## src/rtl/pid_stage_sequencer.sv

```systemverilog
// pid_stage_sequencer: sample timer, ADC handshake and ordered etapa1..etapa5 strobes for the PID datapath.
// Optional build macro SEQ_INTEG_HOLD_EN adds a hold input that freezes the integrator (etapa2/etapa5) per sequence.
module pid_stage_sequencer #(
  parameter int unsigned SAMPLE_DIV  = 1000,
  parameter int unsigned ADC_TIMEOUT = 255
) (
  input  logic        clk,
  input  logic        rst,
  input  logic        enable,
  input  logic        adc_ack,
  input  logic        clr_err,
`ifdef SEQ_INTEG_HOLD_EN
  input  logic        hold,
`endif
  output logic        adc_req,
  output logic        etapa1,
  output logic        etapa2,
  output logic        etapa3,
  output logic        etapa4,
  output logic        etapa5,
  output logic        busy,
  output logic        ciclo_listo,
  output logic        overrun,
  output logic        timeout_err,
  output logic [15:0] n_muestras
);

  localparam int unsigned TIMER_W = 16;
  localparam int unsigned WAIT_W  = 8;
  localparam int unsigned CNT_W   = 16;

  localparam logic [TIMER_W-1:0] TIMER_LAST = TIMER_W'(SAMPLE_DIV - 1);
  localparam logic [WAIT_W-1:0]  WAIT_LAST  = WAIT_W'(ADC_TIMEOUT - 1);

  localparam logic [2:0] S_IDLE     = 3'd0;
  localparam logic [2:0] S_ADC_WAIT = 3'd1;
  localparam logic [2:0] S_E1       = 3'd2;
  localparam logic [2:0] S_E2       = 3'd3;
  localparam logic [2:0] S_E3       = 3'd4;
  localparam logic [2:0] S_E4       = 3'd5;
  localparam logic [2:0] S_E5       = 3'd6;
  localparam logic [2:0] S_DONE     = 3'd7;

  logic [2:0]         state;
  logic [2:0]         state_nxt;
  logic [WAIT_W-1:0]  wait_cnt;
  logic [WAIT_W-1:0]  wait_nxt;
  logic [TIMER_W-1:0] timer;
  logic               tick_c;
  logic               freeze_e2_c;
  logic               freeze_e5_c;

  logic               adc_req_nxt;
  logic               etapa1_nxt;
  logic               etapa2_nxt;
  logic               etapa3_nxt;
  logic               etapa4_nxt;
  logic               etapa5_nxt;
  logic               busy_nxt;
  logic               ciclo_listo_nxt;
  logic               overrun_nxt;
  logic               timeout_err_nxt;
  logic [CNT_W-1:0]   n_muestras_nxt;
  logic               timeout_set_c;
  logic               overrun_set_c;

  // Free-running sample timer; held at zero while disabled so no tick can fire.
  always_ff @(posedge clk or negedge rst) begin
    if (!rst) begin
      timer <= '0;
    end else if (!enable) begin
      timer <= '0;
    end else if (timer == TIMER_LAST) begin
      timer <= '0;
    end else begin
      timer <= timer + TIMER_W'(1);
    end
  end

  assign tick_c = enable && (timer == TIMER_LAST);

`ifdef SEQ_INTEG_HOLD_EN
  logic hold_q;

  // hold is captured while in E1; etapa2 uses the live value (leaving E1), etapa5 the stored one.
  always_ff @(posedge clk or negedge rst) begin
    if (!rst) begin
      hold_q <= 1'b0;
    end else if (state == S_E1) begin
      hold_q <= hold;
    end
  end

  assign freeze_e2_c = hold;
  assign freeze_e5_c = hold_q;
`else
  assign freeze_e2_c = 1'b0;
  assign freeze_e5_c = 1'b0;
`endif

  // Next-state, wait counter and next registered outputs.
  always_comb begin
    state_nxt     = state;
    wait_nxt      = wait_cnt;
    timeout_set_c = 1'b0;
    overrun_set_c = tick_c && (state != S_IDLE);

    case (state)
      S_IDLE: begin
        wait_nxt = '0;
        if (tick_c) begin
          state_nxt = S_ADC_WAIT;
        end
      end
      S_ADC_WAIT: begin
        // An ack on the final allowed cycle still wins over the timeout.
        if (adc_ack) begin
          state_nxt = S_E1;
          wait_nxt  = '0;
        end else if (wait_cnt == WAIT_LAST) begin
          state_nxt     = S_IDLE;
          wait_nxt      = '0;
          timeout_set_c = 1'b1;
        end else begin
          wait_nxt = wait_cnt + WAIT_W'(1);
        end
      end
      S_E1:    state_nxt = S_E2;
      S_E2:    state_nxt = S_E3;
      S_E3:    state_nxt = S_E4;
      S_E4:    state_nxt = S_E5;
      S_E5:    state_nxt = S_DONE;
      S_DONE:  state_nxt = S_IDLE;
      default: state_nxt = S_IDLE;
    endcase

    adc_req_nxt     = (state_nxt == S_ADC_WAIT);
    etapa1_nxt      = (state_nxt == S_E1);
    etapa2_nxt      = (state_nxt == S_E2) && !freeze_e2_c;
    etapa3_nxt      = (state_nxt == S_E3);
    etapa4_nxt      = (state_nxt == S_E4);
    etapa5_nxt      = (state_nxt == S_E5) && !freeze_e5_c;
    busy_nxt        = (state_nxt != S_IDLE);
    ciclo_listo_nxt = (state_nxt == S_DONE);

    n_muestras_nxt = n_muestras;
    if (state_nxt == S_DONE) begin
      n_muestras_nxt = n_muestras + CNT_W'(1);
    end

    // Sticky flags: a set event in the same cycle as clr_err takes priority.
    overrun_nxt = overrun;
    if (overrun_set_c) begin
      overrun_nxt = 1'b1;
    end else if (clr_err) begin
      overrun_nxt = 1'b0;
    end

    timeout_err_nxt = timeout_err;
    if (timeout_set_c) begin
      timeout_err_nxt = 1'b1;
    end else if (clr_err) begin
      timeout_err_nxt = 1'b0;
    end
  end

  // State register and registered Moore outputs.
  always_ff @(posedge clk or negedge rst) begin
    if (!rst) begin
      state       <= S_IDLE;
      wait_cnt    <= '0;
      adc_req     <= 1'b0;
      etapa1      <= 1'b0;
      etapa2      <= 1'b0;
      etapa3      <= 1'b0;
      etapa4      <= 1'b0;
      etapa5      <= 1'b0;
      busy        <= 1'b0;
      ciclo_listo <= 1'b0;
      overrun     <= 1'b0;
      timeout_err <= 1'b0;
      n_muestras  <= '0;
    end else begin
      state       <= state_nxt;
      wait_cnt    <= wait_nxt;
      adc_req     <= adc_req_nxt;
      etapa1      <= etapa1_nxt;
      etapa2      <= etapa2_nxt;
      etapa3      <= etapa3_nxt;
      etapa4      <= etapa4_nxt;
      etapa5      <= etapa5_nxt;
      busy        <= busy_nxt;
      ciclo_listo <= ciclo_listo_nxt;
      overrun     <= overrun_nxt;
      timeout_err <= timeout_err_nxt;
      n_muestras  <= n_muestras_nxt;
    end
  end

endmodule

```

## config.mk

```make
export PLATFORM = ihp-sg13g2
export DESIGN_NAME = pid_stage_sequencer
export DESIGN_NICKNAME = d
export VERILOG_FILES = /design/src/rtl/pid_stage_sequencer.sv
export SDC_FILE = /design/constraint.sdc
export NUM_CORES = 1
export LEC_CHECK = 0
export BUFFER_PORTS_ARGS = -buffer_cell sg13g2_buf_4
export CAP_MARGIN = 15
export CORE_ASPECT_RATIO = 1.25
export CORE_MARGIN = 20
export CORE_UTILIZATION = 40
export CTS_BUF_LIST = sg13g2_buf_4 sg13g2_buf_8
export CTS_CLUSTER_DIAMETER = 30
export DETAILED_ROUTE_END_ITERATION = 16
export PLACE_DENSITY_LB_ADDON = 0.3
export SLEW_MARGIN = 30
export SYNTH_ARGS = -nofsm -noshare
export SYNTH_HDL_FRONTEND = slang
export SYNTH_SLANG_ARGS = --single-unit
```

## constraint.sdc

```tcl
create_clock -name clk -period 1.77 [get_ports clk]
set_clock_uncertainty 0.2 [all_clocks]
set_input_delay 0.2655 -clock clk [delete_from_list [all_inputs] [get_ports clk]]
set_output_delay 0.2655 -clock clk [all_outputs]
set_load 0.005 [all_outputs]
```

==> results.toml, run 1 <==
[run_status]
status = "finished, final reports clean"

[placed_design]
routabilityCongestion = 0.472
port_buffers = 30
dpl.hpwl_mm = 5.08

[synth]
yosysWarnings = 1
ys_types = 28
synth_cells = 231
ys_ff_latch = 53
synth_seq_area_share = 0.588
syn_nets = 236
syn_area_per_cell_sq_um = 19.1
syn_area_sq_um = 4420

[sta]
drv_fanout = 0
hold_viol = 0
final_max_slew_viol_count = 0
rsz0062_at_grt = "false"
min_period_ns = 1.43
setup_viol = 0
slew_headroom = 0.888
max_freq_ghz = 0.701
worst_pin_slew_ns = 0.282
fin_crit_sh = 0.806
tns_ns = 0

[route]
route.metal3.wl_mm = 2.84
wirelength_mm = 6.67
drt-pass1-iter-count = 4
drtIter0Drc = 73
viasPerCell = 6.12
wl_per_cell_um = 23.4
metal4WireLength_um = 115
wl_metal2_mm = 3.72
ant_nets = 0
post-route-drc-count = 0
top_layer_used = "Metal4"
via_count = 1743

[worst_setup_path]
crit_type = "flop to flop"
arrival_ns = 1.33
cp-start-kind = "flop"
slowest_stage = "nand3_1"
required_ns = 1.67
endpoint_kind = "flop"
critPathMaxFanout = 7
cpPeakStageDelay_ns = 0.26
crit_chain = "buf_1, nor2_1, nand3_1, or3_1, a21oi_1"

[floorplan]
io_pins = 31
dieHeight_um = 158
fp.dieArea_sq_um = 21100
start_util = 0.416
die_x_um = 134
taps = 0
coreArea_sq_um = 10600
rows = 30

[global_routing]
grt_pass1_wl_mm = 11.0
grt_pass1_vias = 1832
grt_overflow = 0
grt_max_degree = 9
grt_use_total = 0.0474
antenna_found_initial = 0

[pwr]
peakVddDrop_mv = 2.07
pwr-share-comb = 0.019
p_sw_uw = 272
p_total_mw = 2.10
clkPwrFrac = 0.208
p_int_mw = 1.82
p_per_area_nw_per_um2 = 413
seqPwrFrac = 0.773
p_leak_nw = 373
power_switching_share = 0.130

[clocking]
cts_tree = "done"
clock_latency_ns = 0.23
cts_root_buf = "buf_4"
cts_buffers = 9
htree_num_levels = 3
clk_pin_slew_ns = 0.05
cts_buffer_depth = 2
cts.sinks = 53

[final_layout]
syn2layout_area_growth_pct = 14.8
multi_input_area_sq_um = 1700
diodes = 0
final_cell_mix = "53 x dfrbpq_1, 39 x buf_4, 27 x nor2_1"
fin_nets = 289
drive_gt1_frac = 0.144
final_common_cell = "dfrbpq_1"
regArea_sq_um = 2600
fill_cells = 607

[min_path]
min_path_type = "input pin to flop"

[job]
maxCapViolations = 0
[final cells by class]
type                            count  area share
Clock buffer                        9      0.0258
Clock inverter                      3     0.00322
Inverter                            9     0.00966
Multi-Input combinational cell    164       0.336
Sequential cell                    53       0.512
Timing Repair Buffer               47       0.114
[path summary, 6_finish.rpt]
check | from | endpoint | slack, ns | cells after the start
min | enable | adc_req | 0.05 | 3
max | state[2] | wait_cnt[6] | 0.34 | 5
max reg2reg | state[2] | wait_cnt[6] | 0.34 | 5
max in group asynchronous | rst | state[1] | 0.90 | 3
min in group asynchronous | rst | n_muestras[4] | 0.19 | 2
min reg2reg | n_muestras[15] | n_muestras[15] | 0.08 | 1
[repair_timing]
item                                   4_1_cts  5_1_grt
hold buffers                                 2        0
endpoints found under the hold margin        2        0
resized for setup                            0        0
setup buffers                                0        0
[cells in the mapped netlist]
library cell	n	area [sq um]
dfrbpq_1	53	2600
nor2_1	27	196
xnor2_1	22	319
nand2_1	17	123
nand3_1	14	127
nand4_1	14	152
xor2_1	12	174
inv_1	9	49.0
a21oi_1	7	63.5
nand2b_1	7	63.5
nor3_1	7	63.5
nor4_1	6	65.3
o21ai_1	6	54.4
nor2b_1	5	45.4
a22oi_1	3	32.5
and2_1	3	27.2
or4_1	3	43.5
and3_1	2	25.4
buf_1	2	14.5
buf_8	2	47.2
nand3b_1	2	25.4
or3_1	2	25.4
a21o_1	1	12.7
and4_1	1	14.5
buf_2	1	9.07
nor3_2	1	16.3
nor4_2	1	21.8
or2_1	1	9.07
[metrics by stage]
stage / util / area (sq um) / setup WS, ns / hold slack [ns] / cells
final: 0.478 / 5070 / 0.344 / 0.0507 / 285
after global routing: 0.478 / 5070 / 0.238 / 0.0449 / 285
after CTS: 0.478 / 5070 / 0.345 / 0.0366 / 285
after detailed placement: 0.461 / 4890 / 0.355 / 0.0751 / 271
after global placement: 0.461 / 4890 / 0.398 / 0.0716 / 271
after floorplan: - / 4420 / 0.499 / 0.0680 / 231
[worst max-delay path: cells and delay by family (launching register included)]
| kind | cells | cell delay (ns) |
|---|---|---|
| compound gates | 1 | 0.07 |
| buf+inv | 1 | 0.15 |
| simple gates | 3 | 0.68 |
| flops | 1 | 0.21 |
[metal layers]
layer   GRT usage  up-vias
Metal5          0        -
Metal4          0        0
Metal3     0.0723       26
Metal2      0.124      775
Metal1          -      942
[power by group through the flow]
stage	clock network (mW)	registers, mW	logic [mW]
global route	0.494	1.62	0.0441
finish	0.436	1.62	0.0392
detailed placement	0	1.64	0.0372
floorplan	0	1.64	0.00889
CTS	0.454	1.62	0.0402
global placement	0	1.64	0.0367
[registers in the layout, indices dropped and copies added, names as in the netlist]
register     count
etapa5           1
etapa4           1
adc_req          1
n_muestras      16
etapa2           1
timeout_err      1
timer           16
busy             1
overrun          1
ciclo_listo      1
etapa3           1
state            3
wait_cnt         8
etapa1           1
[logic make-up (layout without fill, tap and decap cells)]
family,after synthesis,in the layout,synth area share
and+or+nand+nor,113,113,0.237
buffers and inverters,14,68,0.0271
DFF,53,53,0.588
AOI/OAI and AO/OA,17,17,0.0369
xor gates and xnor gates,34,34,0.112
Note: power is estimated with default switching activity, not from simulation.
==> run 2, diff against run 1 <==
==> constraint.sdc (replaced) <==
create_clock -name clk -period 1.4 [get_ports clk]
set_clock_uncertainty 0.2 [all_clocks]
set_input_delay 0.21 -clock clk [delete_from_list [all_inputs] [get_ports clk]]
set_output_delay 0.21 -clock clk [all_outputs]
set_load 0.005 [all_outputs]
==> run 2 against run 1 <==
Compared with the run above:
- worst hold slack gained 0.039 ns
- routed wire length rose by 3.8%
- via count is 1.1% higher
- utilization rose by 1.2 points
- sequential power increased by 27%
- non-clock buffer count is 13 higher
- power increased by 27%
- first-iteration DRC count decreased by 27%
- sequential share of layout area shrank 1.2 points
- flip-flop and latch count stayed put
- combinational power up 40%
- maximum frequency is 11% higher
- highest routed layer is now Metal5
==> results.toml, run 2 (synthesized netlist as in run 1, its figures left out) <==
[run_status]
status = "finished, final reports clean"

[sta]
tns_ns = 0
rsz0062_at_grt = "false"
setup_viol = 0
setup_slack_ns = 0.111
worst_pin_slew_ns = 0.259
hold_viol = 0
min_period_ns = 1.29
drv_fanout = 0
final_max_slew_viol_count = 0
fin_crit_sh = 0.921
max_freq_ghz = 0.776
slew_headroom = 0.897

[global_routing]
antenna_found_initial = 0
grt_max_degree = 9
grt_pass1_wl_mm = 11.3
grt_pass1_vias = 1904
grt_use_total = 0.0494
grt_overflow = 0

[route]
metal4WireLength_um = 22
route.metal3.wl_mm = 2.78
drtIter0Drc = 53
drt-pass1-iter-count = 5
ant_nets = 0
post-route-drc-count = 0
wirelength_mm = 6.93
via_count = 1763
viasPerCell = 5.92
wl_per_cell_um = 23.2
wl_metal2_mm = 4.12

[job]
maxCapViolations = 0

[clocking]
cts_root_buf = "buf_4"
cts_buffer_depth = 2
cts_buffers = 9
htree_num_levels = 3
cts_tree = "done"
clk_pin_slew_ns = 0.05
cts.sinks = 53
clock_latency_ns = 0.24

[worst_setup_path]
rr_worst_depth = 4
crit_type = "flop to flop"
critPathMaxFanout = 7
cp-start-kind = "flop"
required_ns = 1.32
endpoint_kind = "flop"
arrival_ns = 1.21

[placed_design]
port_buffers = 30
dpl.hpwl_mm = 5.22
routabilityCongestion = 0.471
post_dp_cell_area_sq_um = 4960
pre_cts_slack_ns = 0.0379

[floorplan]
rows = 30
fp.dieArea_sq_um = 21100
taps = 0
io_pins = 31
dieHeight_um = 158
coreArea_sq_um = 10600
start_util = 0.416
die_x_um = 134

[pwr]
p_leak_nw = 359
peakVddDrop_mv = 2.45
p_per_area_nw_per_um2 = 513

[min_path]
min_path_type = "flop to flop"
whs_path_depth = 1

[final_layout]
regArea_sq_um = 2600
final_cell_mix = "53 x dfrbpq_1, 39 x buf_4, 27 x nor2_1"
fill_cells = 635
diodes = 0
final_core_util = 0.489
fin_nets = 302
drive_gt1_frac = 0.151
design_area_sq_um = 5190
multi_input_area_sq_um = 1710
largestRegisters = "n_muestras (16), timer (16), wait_cnt (8)"
final_common_cell = "dfrbpq_1"
syn2layout_area_growth_pct = 17.6
==> run 2: cell types whose count changed in the layout (fill, tap and decap cells not counted), sizes merged <==
cell	delta
buf	+11
dlygate4sd3	+2
==> run 2: worst max-delay path: stages, from the launching register on <==
cell and delay, ns:
dfrbpq_1 0.24, or4_1 0.24, nor4_1 0.22, nand2b_1 0.20
nor2_1 0.07
==> run 2: stage by stage <==
step                instances  hold WS, ns  total power [mW]
floorplan                 231       0.0680              2.09
global placement          280       0.0786              2.12
detailed placement        280       0.0809              2.12
CTS                       296       0.0947              2.68
global route              298        0.120              2.73
finish                    298       0.0901              2.66
==> run 2: what timing repair did <==
item | CTS | global route
setup buffers | 0 | 2
endpoints found under the hold margin | 8 | 0
hold buffers | 4 | 0
setup endpoints to repair | 0 | 6
gates resized for setup | 0 | 1
==> run 2: report_power, final <==
group	total (mW)	switching (mW)	internal [mW]
sequential	2.05	0.00599	2.04
clock	0.560	0.317	0.243
combinational	0.0548	0.0319	0.0229
total	2.66	0.355	2.31
==> run 2: cell type report <==
cell class | instances | share of cell area
Clock buffer | 9 | 0.0251
Clock inverter | 3 | 0.00314
Inverter | 9 | 0.00943
Multi-Input combinational cell | 164 | 0.329
Sequential cell | 53 | 0.500
Timing Repair Buffer | 60 | 0.134
==> run 2: routing by layer <==
metal,global-route usage,part of all wire
Metal2,0.137,0.59
Metal3,0.0701,0.40
Metal4,0,0.0032
Metal5,0,0.0016
==> run 2: path summary, 6_finish.rpt <==
kind | start | endpoint | slack [ns]
setup / recovery | timer[3] | timer[7] | 0.11
hold / removal | n_muestras[15] | n_muestras[15] | 0.09
setup reg to reg | timer[3] | timer[7] | 0.11
hold reg to reg | n_muestras[15] | n_muestras[15] | 0.09
max in group asynchronous | rst | n_muestras[5] | 0.22
min in group asynchronous | rst | wait_cnt[0] | 0.36
==> run 3, diff against run 2 <==
--- a/config.mk
+++ b/config.mk
@@ -14,6 +14,7 @@
 export CTS_CLUSTER_DIAMETER = 30
 export DETAILED_ROUTE_END_ITERATION = 16
 export PLACE_DENSITY_LB_ADDON = 0.3
+export SETUP_SLACK_MARGIN = 0.15
 export SLEW_MARGIN = 30
 export SYNTH_ARGS = -nofsm -noshare
 export SYNTH_HDL_FRONTEND = slang
==> run 3 against run 2 <==
Compared with the run above:
- flip-flop and latch count stayed put
- sequential power about the same
- global-route usage down 0.074 points
- routed wire length increased by 4.8%
- critical path type unchanged
- highest routed layer is now Metal4
==> results.toml, run 3 (synthesized netlist as in run 1, its figures left out) <==
[clocking]
cts.sinks = 53
clk_pin_slew_ns = 0.05
htree_num_levels = 3
cts_buffer_depth = 2
cts_root_buf = "buf_4"
cts_buffers = 9
clock_latency_ns = 0.23
cts_tree = "done"

[route]
drt-pass1-iter-count = 4
post-route-drc-count = 0
wl_per_cell_um = 23.0
viasPerCell = 5.74
ant_nets = 0
via_count = 1807
drtIter0Drc = 69
wirelength_mm = 7.26

[floorplan]
io_pins = 31
start_util = 0.416
taps = 0
coreArea_sq_um = 10600
rows = 30
dieHeight_um = 158
die_x_um = 134
fp.dieArea_sq_um = 21100

[global_routing]
grt_pass1_wl_mm = 11.2
antenna_found_initial = 0
grt_pass1_vias = 1872
grt_max_degree = 9
grt_use_total = 0.0487
grt_overflow = 0

[pwr]
p_leak_nw = 352
peakVddDrop_mv = 2.15
p_per_area_nw_per_um2 = 488
p_total_mw = 2.66

[placed_design]
routabilityCongestion = 0.471
port_buffers = 30
dpl.hpwl_mm = 5.12

[worst_setup_path]
crit_type = "flop to flop"
slowest_stage = "dfrbpq_1"
critPathBufInv = 3
critPathMaxFanout = 4
arrival_ns = 1.14
required_ns = 1.31
cp-start-kind = "flop"
cp_top_family = "buffers and inverters"
crit_chain = "nand3_1, buf_4, nor4_2, buf_1, buf_1, xor2_1"
endpoint_kind = "flop"
cp_common_cell = "buf_1"
cpPeakStageDelay_ns = 0.24

[min_path]
min_path_type = "input pin to flop"

[job]
maxCapViolations = 0

[sta]
slew_headroom = 0.906
fin_crit_sh = 0.879
tns_ns = 0
final_max_slew_viol_count = 0
rsz0062_at_grt = "true"
max_freq_ghz = 0.812
setup_viol = 0
min_period_ns = 1.23
drv_fanout = 0
hold_viol = 0
worst_pin_slew_ns = 0.236

[final_layout]
largestRegisters = "n_muestras (16), timer (16), wait_cnt (8)"
final_cell_mix = "43 x buf_4, 39 x dfrbpq_1, 33 x buf_1"
drive_gt1_frac = 0.232
syn2layout_area_growth_pct = 23.3
fin_nets = 319
fill_cells = 607
final_core_util = 0.513
diodes = 0
final_common_cell = "buf_4"

[run_status]
status = "finished, final reports clean"
[run 3: area by class of cell]
class	count	area (sq um)	area share
clock inverters	3	16.3	0.00300
flip-flops and latches	53	2620	0.481
inverters	9	49.0	0.00899
clock buffers	9	131	0.0240
repair buffers	77	867	0.159
multi-input cells	164	1760	0.324
[run 3: tightest hold or removal path, delay by kind of cell]
kind            cells  cell delay [ns]
buf+inv             1             0.06
simple gates        1             0.07
compound gates      1             0.07
[run 3: worst paths after layout]
path / from / end / slack (ns) / cells after the start
max in group asynchronous: rst / n_muestras[5] / 0.22 / 4
setup / recovery: n_muestras[3] / n_muestras[9] / 0.17 / 6
setup reg to reg: n_muestras[3] / n_muestras[9] / 0.17 / 6
min in group asynchronous: rst / wait_cnt[0] / 0.37 / 2
hold / removal: adc_ack / state[1] / 0.03 / 3
hold reg to reg: n_muestras[15] / n_muestras[15] / 0.09 / 1
[run 3: report_power, final]
group	switching (mW)	total [mW]	internal [mW]
registers	0.00623	2.05	2.04
clock network	0.311	0.555	0.244
logic	0.0316	0.0554	0.0238
total	0.349	2.66	2.31
[run 3: routing by layer]
layer   vias to the layer above  global-route usage  routed length, um
Metal1                     1008                   -                  -
Metal2                      789               0.135               4500
Metal3                       10              0.0688               2730
Metal4                        0                   0                 21
Metal5                        -                   0                  0
[run 3: stage by stage]
step | hold slack [ns] | instances | setup slack [ns] | cell area (sq um)
5_1_grt | 0.0208 | 315 | 0.0847 | 5450
3_3_place_gp | 0.0726 | 279 | 0.109 | 4960
4_1_cts | 0.0170 | 300 | 0.133 | 5250
3_5_place_dp | 0.0838 | 279 | 0.105 | 4960
2_1_floorplan | 0.0680 | 231 | 0.155 | 4420
6_report | 0.0265 | 315 | 0.169 | 5450
[run 3: timing repair]
item                                    CTS  global route
setup buffers                             5            15
endpoints found under the setup margin    7            35
pin swaps                                 5             8
gates resized for setup                   2            22
endpoints found under the hold margin     8             0
hold buffers                              4             0
